--- src/rtl/seq_pattern_tx.sv ---
// seq_pattern_tx: serial transmitter for a fixed PAT_W-bit pattern, MSB first,
// repeated repeat_cnt times with gap_len zero bits between copies. last_bit
// marks the final pattern bit of every copy so a downstream detector can be
// checked in-band. All outputs are registered and cleared by the async reset.
module seq_pattern_tx #(
  parameter int                 PAT_W   = 5,
  parameter logic [PAT_W-1:0]   PATTERN = 5'b11101,
  parameter int                 GAP_W   = 4
) (
  input  logic             clk,
  input  logic             rst,
  input  logic             start,
  input  logic [7:0]       repeat_cnt,
  input  logic [GAP_W-1:0] gap_len,
  input  logic             ready,
  input  logic             abort,
  output logic             x_out,
  output logic             x_valid,
  output logic             last_bit,
  output logic             busy,
  output logic             done
);

  localparam int               IDX_W   = $clog2(PAT_W);
  localparam logic [IDX_W-1:0] IDX_MSB = IDX_W'(PAT_W - 1);

  typedef enum logic [1:0] {
    ST_IDLE = 2'd0,
    ST_SEND = 2'd1,
    ST_GAP  = 2'd2
  } state_t;

  state_t           state_r, state_nxt_s;
  logic [IDX_W-1:0] bit_idx_r, bit_idx_nxt_s;
  logic [7:0]       copy_cnt_r, copy_cnt_nxt_s;
  logic [GAP_W-1:0] gap_cnt_r, gap_cnt_nxt_s;
  logic [GAP_W-1:0] gap_len_r, gap_len_nxt_s;
  logic [7:0]       copies_left_s;
  logic             done_nxt_s;
  logic             x_out_nxt_s, x_valid_nxt_s, last_bit_nxt_s, busy_nxt_s;
  logic             x_out_r, x_valid_r, last_bit_r, busy_r, done_r;

  // Copies still owed after the current one; saturates so the counter never wraps.
  assign copies_left_s = (copy_cnt_r != 8'd0) ? (copy_cnt_r - 8'd1) : 8'd0;

  // State and counter registers.
  always_ff @(posedge clk or negedge rst) begin
    if (!rst) begin
      state_r    <= ST_IDLE;
      bit_idx_r  <= '0;
      copy_cnt_r <= 8'd0;
      gap_cnt_r  <= '0;
      gap_len_r  <= '0;
    end else begin
      state_r    <= state_nxt_s;
      bit_idx_r  <= bit_idx_nxt_s;
      copy_cnt_r <= copy_cnt_nxt_s;
      gap_cnt_r  <= gap_cnt_nxt_s;
      gap_len_r  <= gap_len_nxt_s;
    end
  end

  // Next-state and counter update; abort beats both ready and start.
  always_comb begin
    state_nxt_s    = state_r;
    bit_idx_nxt_s  = bit_idx_r;
    copy_cnt_nxt_s = copy_cnt_r;
    gap_cnt_nxt_s  = gap_cnt_r;
    gap_len_nxt_s  = gap_len_r;
    done_nxt_s     = 1'b0;
    case (state_r)
      ST_IDLE: begin
        if (abort) begin
          state_nxt_s = ST_IDLE;
        end else if (start) begin
          if (repeat_cnt != 8'd0) begin
            state_nxt_s    = ST_SEND;
            bit_idx_nxt_s  = IDX_MSB;
            copy_cnt_nxt_s = repeat_cnt;
            gap_len_nxt_s  = gap_len;
            gap_cnt_nxt_s  = '0;
          end else begin
            done_nxt_s = 1'b1;
          end
        end else begin
          state_nxt_s = ST_IDLE;
        end
      end
      ST_SEND: begin
        if (abort) begin
          state_nxt_s    = ST_IDLE;
          bit_idx_nxt_s  = '0;
          copy_cnt_nxt_s = 8'd0;
          gap_cnt_nxt_s  = '0;
        end else if (ready) begin
          if (bit_idx_r == '0) begin
            copy_cnt_nxt_s = copies_left_s;
            if (copies_left_s == 8'd0) begin
              state_nxt_s   = ST_IDLE;
              bit_idx_nxt_s = '0;
              done_nxt_s    = 1'b1;
            end else if (gap_len_r != '0) begin
              state_nxt_s   = ST_GAP;
              gap_cnt_nxt_s = gap_len_r;
            end else begin
              bit_idx_nxt_s = IDX_MSB;
            end
          end else begin
            bit_idx_nxt_s = bit_idx_r - IDX_W'(1);
          end
        end else begin
          state_nxt_s = ST_SEND;
        end
      end
      ST_GAP: begin
        if (abort) begin
          state_nxt_s    = ST_IDLE;
          bit_idx_nxt_s  = '0;
          copy_cnt_nxt_s = 8'd0;
          gap_cnt_nxt_s  = '0;
        end else if (ready) begin
          if (gap_cnt_r <= GAP_W'(1)) begin
            state_nxt_s   = ST_SEND;
            bit_idx_nxt_s = IDX_MSB;
            gap_cnt_nxt_s = '0;
          end else begin
            gap_cnt_nxt_s = gap_cnt_r - GAP_W'(1);
          end
        end else begin
          state_nxt_s = ST_GAP;
        end
      end
      default: begin
        state_nxt_s = ST_IDLE;
      end
    endcase
  end

  // Output values for the next cycle, decoded from the next state.
  always_comb begin
    x_out_nxt_s    = 1'b0;
    x_valid_nxt_s  = 1'b0;
    last_bit_nxt_s = 1'b0;
    busy_nxt_s     = 1'b0;
    case (state_nxt_s)
      ST_SEND: begin
        x_out_nxt_s    = PATTERN[bit_idx_nxt_s];
        x_valid_nxt_s  = 1'b1;
        last_bit_nxt_s = (bit_idx_nxt_s == '0);
        busy_nxt_s     = 1'b1;
      end
      ST_GAP: begin
        x_valid_nxt_s = 1'b1;
        busy_nxt_s    = 1'b1;
      end
      default: begin
        x_out_nxt_s = 1'b0;
      end
    endcase
  end

  // Output registers, so no input reaches a port combinationally.
  always_ff @(posedge clk or negedge rst) begin
    if (!rst) begin
      x_out_r    <= 1'b0;
      x_valid_r  <= 1'b0;
      last_bit_r <= 1'b0;
      busy_r     <= 1'b0;
      done_r     <= 1'b0;
    end else begin
      x_out_r    <= x_out_nxt_s;
      x_valid_r  <= x_valid_nxt_s;
      last_bit_r <= last_bit_nxt_s;
      busy_r     <= busy_nxt_s;
      done_r     <= done_nxt_s;
    end
  end

  assign x_out    = x_out_r;
  assign x_valid  = x_valid_r;
  assign last_bit = last_bit_r;
  assign busy     = busy_r;
  assign done     = done_r;

endmodule

--- config.mk ---
export PLATFORM = asap7
export DESIGN_NAME = seq_pattern_tx
export DESIGN_NICKNAME = d
export VERILOG_FILES = /design/src/rtl/seq_pattern_tx.sv
export SDC_FILE = /design/constraint.sdc
export NUM_CORES = 1
export LEC_CHECK = 0
export BUFFER_PORTS_ARGS = -buffer_cell BUFx2_ASAP7_75t_R
export CORE_MARGIN = 1.2
export CORE_UTILIZATION = 53
export CORNER = WC
export CTS_CLUSTER_DIAMETER = 10
export DETAILED_ROUTE_END_ITERATION = 7
export PLACE_DENSITY = 0.78
export SYNTH_ARGS = -nofsm -noshare
export SYNTH_HDL_FRONTEND = slang
export SYNTH_SLANG_ARGS = --single-unit
--- constraint.sdc ---
# times in ps, capacitances in fF
create_clock -name clk -period 390 [get_ports clk]
set_input_delay 78 -clock clk [delete_from_list [all_inputs] [get_ports clk]]
set_output_delay 78 -clock clk [all_outputs]
set_load 2 [all_outputs]
==> results of run 1 <==
-- cell usage in the layout, fill, tap and decap left out, drive strengths merged, types with 6 or more instances in the layout --
master | synthesis | routed
AND4 | 7 | 7
OAI21 | 9 | 9
AND2 | 7 | 7
OR2 | 8 | 8
BUF | 8 | 66
AO32 | 6 | 6
TIEHI | 1 | 25
INV | 24 | 24
AO22 | 7 | 7
OR4 | 7 | 7
AOI21 | 6 | 6
DFFASRHQN | 25 | 25
NAND2 | 6 | 6
AND3 | 7 | 7
AO21 | 12 | 12
-- state kept, by name, indices dropped and copies added (netlist names) --
register and count:
copy_cnt_r 8, gap_cnt_r 4, gap_len_r 4, bit_idx_r 3
state_r 2, busy 1, done 1, last_bit 1
x_out 1
-- worst max-delay path: cells and delay by family, from the launching register on --
kind            cells  cell delay (ps)
compound gates      2               78
buf+inv             2               81
flops               1              130
simple gates        2               91
-- final timing paths --
kind	end	slack [ps]	startpoint	depth (start not counted)
max in group asynchronous	gap_cnt_r[2]	330	rst	1
min in group clk	gap_len_r[0]	22	gap_len[0]	2
worst max register to register	copy_cnt_r[7]	-17	state_r[1]	6
worst max-delay path	copy_cnt_r[7]	-17	state_r[1]	6
worst min register to register	gap_cnt_r[3]	88	gap_cnt_r[3]	1
worst min-delay path	copy_cnt_r[3]	19	rst	1
-- cells by family (layout without fill, tap and decap cells) --
logic type,after synthesis,count (layout)
AOI/OAI and AO/OA,61,61
and+or+nand+nor,59,59
buffers and inverters,32,90
DFF,25,25
other,1,25
-- repair_timing --
action	in CTS	in global routing
pin swaps	10	8
resized for setup	12	3
setup buffers	7	1
hold buffers	0	0
gates cloned	1	0
endpoints found under the setup margin	11	16
-- area by class of cell --
type                    instances  area (um^2)
clock buffers                   4        0.292
fillers                       229         11.8
inverters                      24         1.14
multi-input cells             120         13.9
flip-flops and latches         25         9.48
well taps                      48         1.40
tie cells                      25         1.09
repair buffers                 62         4.99
-- per-layer routing --
metal	up-vias	share of wire, %	global-route usage (%)
M1	796	-	-
M2	1108	37	16.1
M3	107	52	16.9
M4	15	7.8	1.68
M5	0	3.6	2.13
M6	0	0	0
M7	-	0	0
-- through the flow --
step / util [%] / hold WS (ps) / worst slack [ps] / instance area [um^2]
floorplan: - / 49.8 / -8.65 / 26.2
global route: 73.3 / 15.8 / -23.0 / 32.3
global placement: 69.8 / 90.3 / -6.64 / 30.8
CTS: 72.9 / 19.9 / -8.37 / 32.1
detailed placement: 69.8 / 90.3 / -9.27 / 30.8
finish: 73.3 / 18.6 / -16.8 / 32.3
-- power groups by stage --
| stage | Clock [mW] | Sequential (mW) | Combinational, mW |
|---|---|---|---|
| after global routing | 0.0276 | 0.103 | 0.211 |
| after detailed placement | 0 | 0.104 | 0.186 |
| after global placement | 0 | 0.103 | 0.182 |
| final | 0.0253 | 0.102 | 0.202 |
| after floorplan | 0 | 0.107 | 0.142 |
| after CTS | 0.0257 | 0.102 | 0.198 |
==> impl_metrics.json, run 1 <==
{
  "min_period_ps": 407,
  "hold_viol": 0,
  "hold_path_class": "in -> async",
  "synth-simple-area-share_pct": 24.7,
  "path_max_fanout": 6,
  "routed-wl-m4_um": 41,
  "ys_seq_elements": 25,
  "syn-cell-area_um2": 25.2,
  "yosysWarnings": 1,
  "synth_ff_type": "DFFASRHQNx1",
  "switching_share_pct": 41.1,
  "p_seq_share_pct": 30.9,
  "switchingPower_uw": 135,
  "grt_pass1_vias": 1976,
  "worst_slew_pin_slew_ps": 159,
  "synth_comb_area_leader": "compound AO/OA/AOI/OAI gates",
  "grt_pass1_wl_um": 877,
  "layout.nets": 278,
  "tns_ps": -142,
  "viasPerCell": 6.58,
  "clock_path_buffers": 2,
  "p_leak_nw": 322,
  "rsz0062_at_grt": "yes",
  "syn2layout_area_growth_pct": 28.2,
  "post-dp-hpwl_um": 411,
  "fin_worst_skew_ps": 7.58,
  "drt-total-wl_um": 524,
  "insertedDiodeCount": 0,
  "fin_cells": 308,
  "synth_area_leader_cell": "DFFASRHQNx1",
  "power_density_nw_per_um2": 10200,
  "route.detailed.drc": 0,
  "fmax_ghz": 2.46,
  "dieHeight_um": 9.29,
  "run_status": "finished with violations",
  "grt.total_usage_pct": 7.65,
  "die_x_um": 9.29,
  "gp_congestion": 0.526,
  "p_int_uw": 194,
  "violations": "negative setup slack",
  "first_pass_iters": 4,
  "critical_path.cell_chain": "BUFx6f > NAND2x2 > AO21x1 > AND5x2 > BUFx6f > AO32x1",
  "synthArstFlopShare_pct": 100,
  "num_vias": 2026,
  "finalMaxSlewViolations": 0,
  "synthTopCellsByCount": "DFFASRHQNx1 (25), INVx1 (22), AO21x1 (11), OAI21x1 (9), OR2x2 (8)",
  "drtIter0Drc": 46,
  "io_pins": 22,
  "cap_violations": 0,
  "cts-root-buf": "BUFx2",
  "worst_ep_required_time_ps": 438,
  "syn_inst": 178,
  "ys_seq_area_share_pct": 37.6,
  "synth_adder_area_share_pct": 0,
  "grt_overflow": 0,
  "cts_made_buffers": 3,
  "synth_cell_type_count": 42,
  "start_util_pct": 57.1,
  "syn_area_per_cell_um2": 0.142,
  "max_stage_delay_ps": 130,
  "portBuffers": 21,
  "clkPwrFrac_pct": 7.7,
  "cts_tree": "done",
  "power_frac_comb_pct": 61.4,
  "fin_crit_sh_pct": 104,
  "die-area_um2": 86.4,
  "grt_max_degree": 26,
  "clock-sinks": 25,
  "cp_common_cell": "BUFx6f",
  "crit_arrival_ps": 454,
  "setup.worst_path.end_class": "flip-flop",
  "ys_top_cells_by_area": "DFFASRHQNx1 (38%), OAI21x1 (4.2%), AO21x1 (3.8%)",
  "row_count": 24,
  "drtAntennaViolNets": 0,
  "wl_per_cell_um": 1.70,
  "path_clk_slew_ps": 64,
  "synth_top_area_share_pct": 37.6,
  "drive_above_1_share_pct": 45.0,
  "wl_m3_um": 271,
  "start_kind": "flip-flop",
  "path_class": "reg -> reg",
  "synth_compound_area_share_pct": 29.6,
  "power_uw": 329,
  "slew_headroom_pct": 50.2,
  "ir_drop_v": 0.00269,
  "setup_violations": 15,
  "htreeDepth": 1,
  "core-area_um2": 44.1,
  "yosys.area_share.xor_xnor_pct": 0,
  "wl_m2_um": 192,
  "setup_ws_ps": -16.8,
  "synth_most_common_cell": "DFFASRHQNx1",
  "slowest_stage": "DFFASRHQNx1",
  "dp.cells": 295,
  "clk_latency_ps": 74
}
Note: power is estimated with default switching activity, not from simulation.
==> run 2: changes to the inputs <==
--- a/config.mk
+++ b/config.mk
@@ -7,5 +7,5 @@
 export LEC_CHECK = 0
 export BUFFER_PORTS_ARGS = -buffer_cell BUFx2_ASAP7_75t_R
-export CORE_MARGIN = 1.2
+export CORE_MARGIN = 3
 export CORE_UTILIZATION = 53
 export CORNER = WC
==> constraint.sdc (replaced) <==
# times in ps, capacitances in fF
create_clock -name clk -period 390 [get_ports clk]
set_input_delay 39 -clock clk [delete_from_list [all_inputs] [get_ports clk]]
set_output_delay 39 -clock clk [all_outputs]
set_load 2 [all_outputs]
==> run 2 against run 1 <==
The run still ends with negative setup slack unresolved. Critical endpoint unchanged. Largest power group unchanged. Critical path type unchanged. First-iteration DRC count is 28% lower. Critical path depth stayed put. Routed wire length grew 3.8%. Sequential share of layout area increased by 0.64 points.
==> impl_metrics.json, run 2 (synthesized netlist as in run 1, its figures left out) <==
{
  "start_util_pct": 56.7,
  "top_register": "copy_cnt_r",
  "largest_register_ffs": 8,
  "fin_cells": 303,
  "syn2layout_area_growth_pct": 25.5,
  "worst_slew_pin_slew_ps": 164,
  "path_max_fanout": 10,
  "grt_pass1_vias": 1901,
  "mostFrequentLayoutCells": "BUFx2 (55), DFFASRHQNx1 (25), TIEHIx1 (25)",
  "setup_ws_ps": -14.9,
  "drt-total-wl_um": 544,
  "hold_viol": 0,
  "min_period_ps": 405,
  "clk_latency_ps": 74,
  "viasPerCell": 6.78,
  "path_class": "reg -> reg",
  "drive_above_1_share_pct": 42.0,
  "num_vias": 2054,
  "cts_made_buffers": 3,
  "cts_tree": "done",
  "slew_headroom_pct": 48.9,
  "start_kind": "flip-flop",
  "utilization_pct": 71.2,
  "portBuffers": 21,
  "die-area_um2": 166,
  "path_clk_slew_ps": 62,
  "clock_path_buffers": 2,
  "final_common_cell": "BUFx2",
  "grt_overflow": 0,
  "multi_input_area_um2": 13.8,
  "fillers": 222,
  "insertedDiodeCount": 0,
  "drtIter0Drc": 33,
  "largest_registers": "copy_cnt_r (8), gap_cnt_r (4), gap_len_r (4)",
  "hold_path_class": "in -> async",
  "crit_arrival_ps": 454,
  "clock-sinks": 25,
  "ir_drop_v": 0.00201,
  "cts-root-buf": "BUFx2",
  "fin_crit_sh_pct": 104,
  "layout.nets": 273,
  "row_count": 24,
  "dp.cells": 288,
  "first_pass_iters": 4,
  "startpoint": "state_r[1]",
  "setup_violations": 14,
  "cap_violations": 0,
  "drtAntennaViolNets": 0,
  "dieHeight_um": 12.9,
  "fin_worst_skew_ps": 6.88,
  "run_status": "finished with violations",
  "htreeDepth": 1,
  "post-dp-hpwl_um": 436,
  "core-area_um2": 44.4,
  "p_leak_nw": 300,
  "fmax_ghz": 2.47,
  "route.detailed.drc": 0,
  "grt.total_usage_pct": 4.05,
  "gp_congestion": 0.535,
  "rsz0062_at_grt": "yes",
  "grt_pass1_wl_um": 884,
  "wl_per_cell_um": 1.80,
  "violations": "negative setup slack",
  "io_pins": 22,
  "ff_latch_area_um2": 9.48,
  "r2r_cells": 6,
  "power_density_nw_per_um2": 10100,
  "finalMaxSlewViolations": 0,
  "grt_max_degree": 26,
  "die_x_um": 12.9,
  "rr_startpoint": "state_r[1]",
  "worst_ep_required_time_ps": 439,
  "setup.worst_path.end_class": "flip-flop"
}
[run 2: area by class of cell]
type	instances	area share, %
Inverter	24	3.50
Multi-Input combinational cell	120	43.8
Timing Repair Buffer	57	14.0
Clock buffer	4	0.922
Tie cell	25	3.46
Sequential cell	25	30.0
Tap cell	48	4.43
[run 2: power by group]
part           internal [mW]  total, mW  switching (mW)
Clock                0.00816     0.0254          0.0172
Combinational         0.0959      0.193          0.0964
Sequential            0.0829      0.103          0.0196
Total                  0.187      0.320           0.133
[run 2: critical path: stages, from the launching register on]
cell         delay, ps
DFFASRHQNx1        122
BUFx6f              45
NAND2x2             23
AO21x1              36
AND5x2              75
BUFx6f              38
AO32x1              38
[run 2: repair_timing]
action                                 CTS  global route
setup buffers                            3             2
pin swaps                                2             2
hold buffers                             6             0
endpoints found under the hold margin   30             0
setup endpoints to repair               14            14
resized for setup                        1             5
gates cloned                             0             0
[run 2: path summary, 6_finish.rpt]
path / end / slack, ps
max: copy_cnt_r[7] / -15
min: bit_idx_r[2] / 2
max reg2reg: copy_cnt_r[7] / -15
min reg2reg: gap_cnt_r[0] / 104
max in group asynchronous: copy_cnt_r[6] / 345
min in group clk: gap_len_r[2] / 9
[run 2: stage by stage]
step,power [mW],area (um^2),worst slack (ps),hold WS (ps),TNS (ps)
global placement,0.282,30.2,-5.53,75.3,-23.5
global route,0.333,31.6,-20.7,3.12,-221
detailed placement,0.286,30.2,-14.3,75.8,-88.0
finish,0.320,31.6,-14.9,2.30,-127
floorplan,0.249,26.2,-8.65,10.8,-30.7
CTS,0.314,31.2,-9.05,3.76,-69.4
[run 2: metal layers]
metal,GRT usage [%],vias to the layer above,wire length (um)
M1,-,786,-
M2,8.49,1112,186
M3,8.00,132,264
M4,1.36,24,60
M5,1.80,0,32
M6,0,0,0
M7,0,-,0
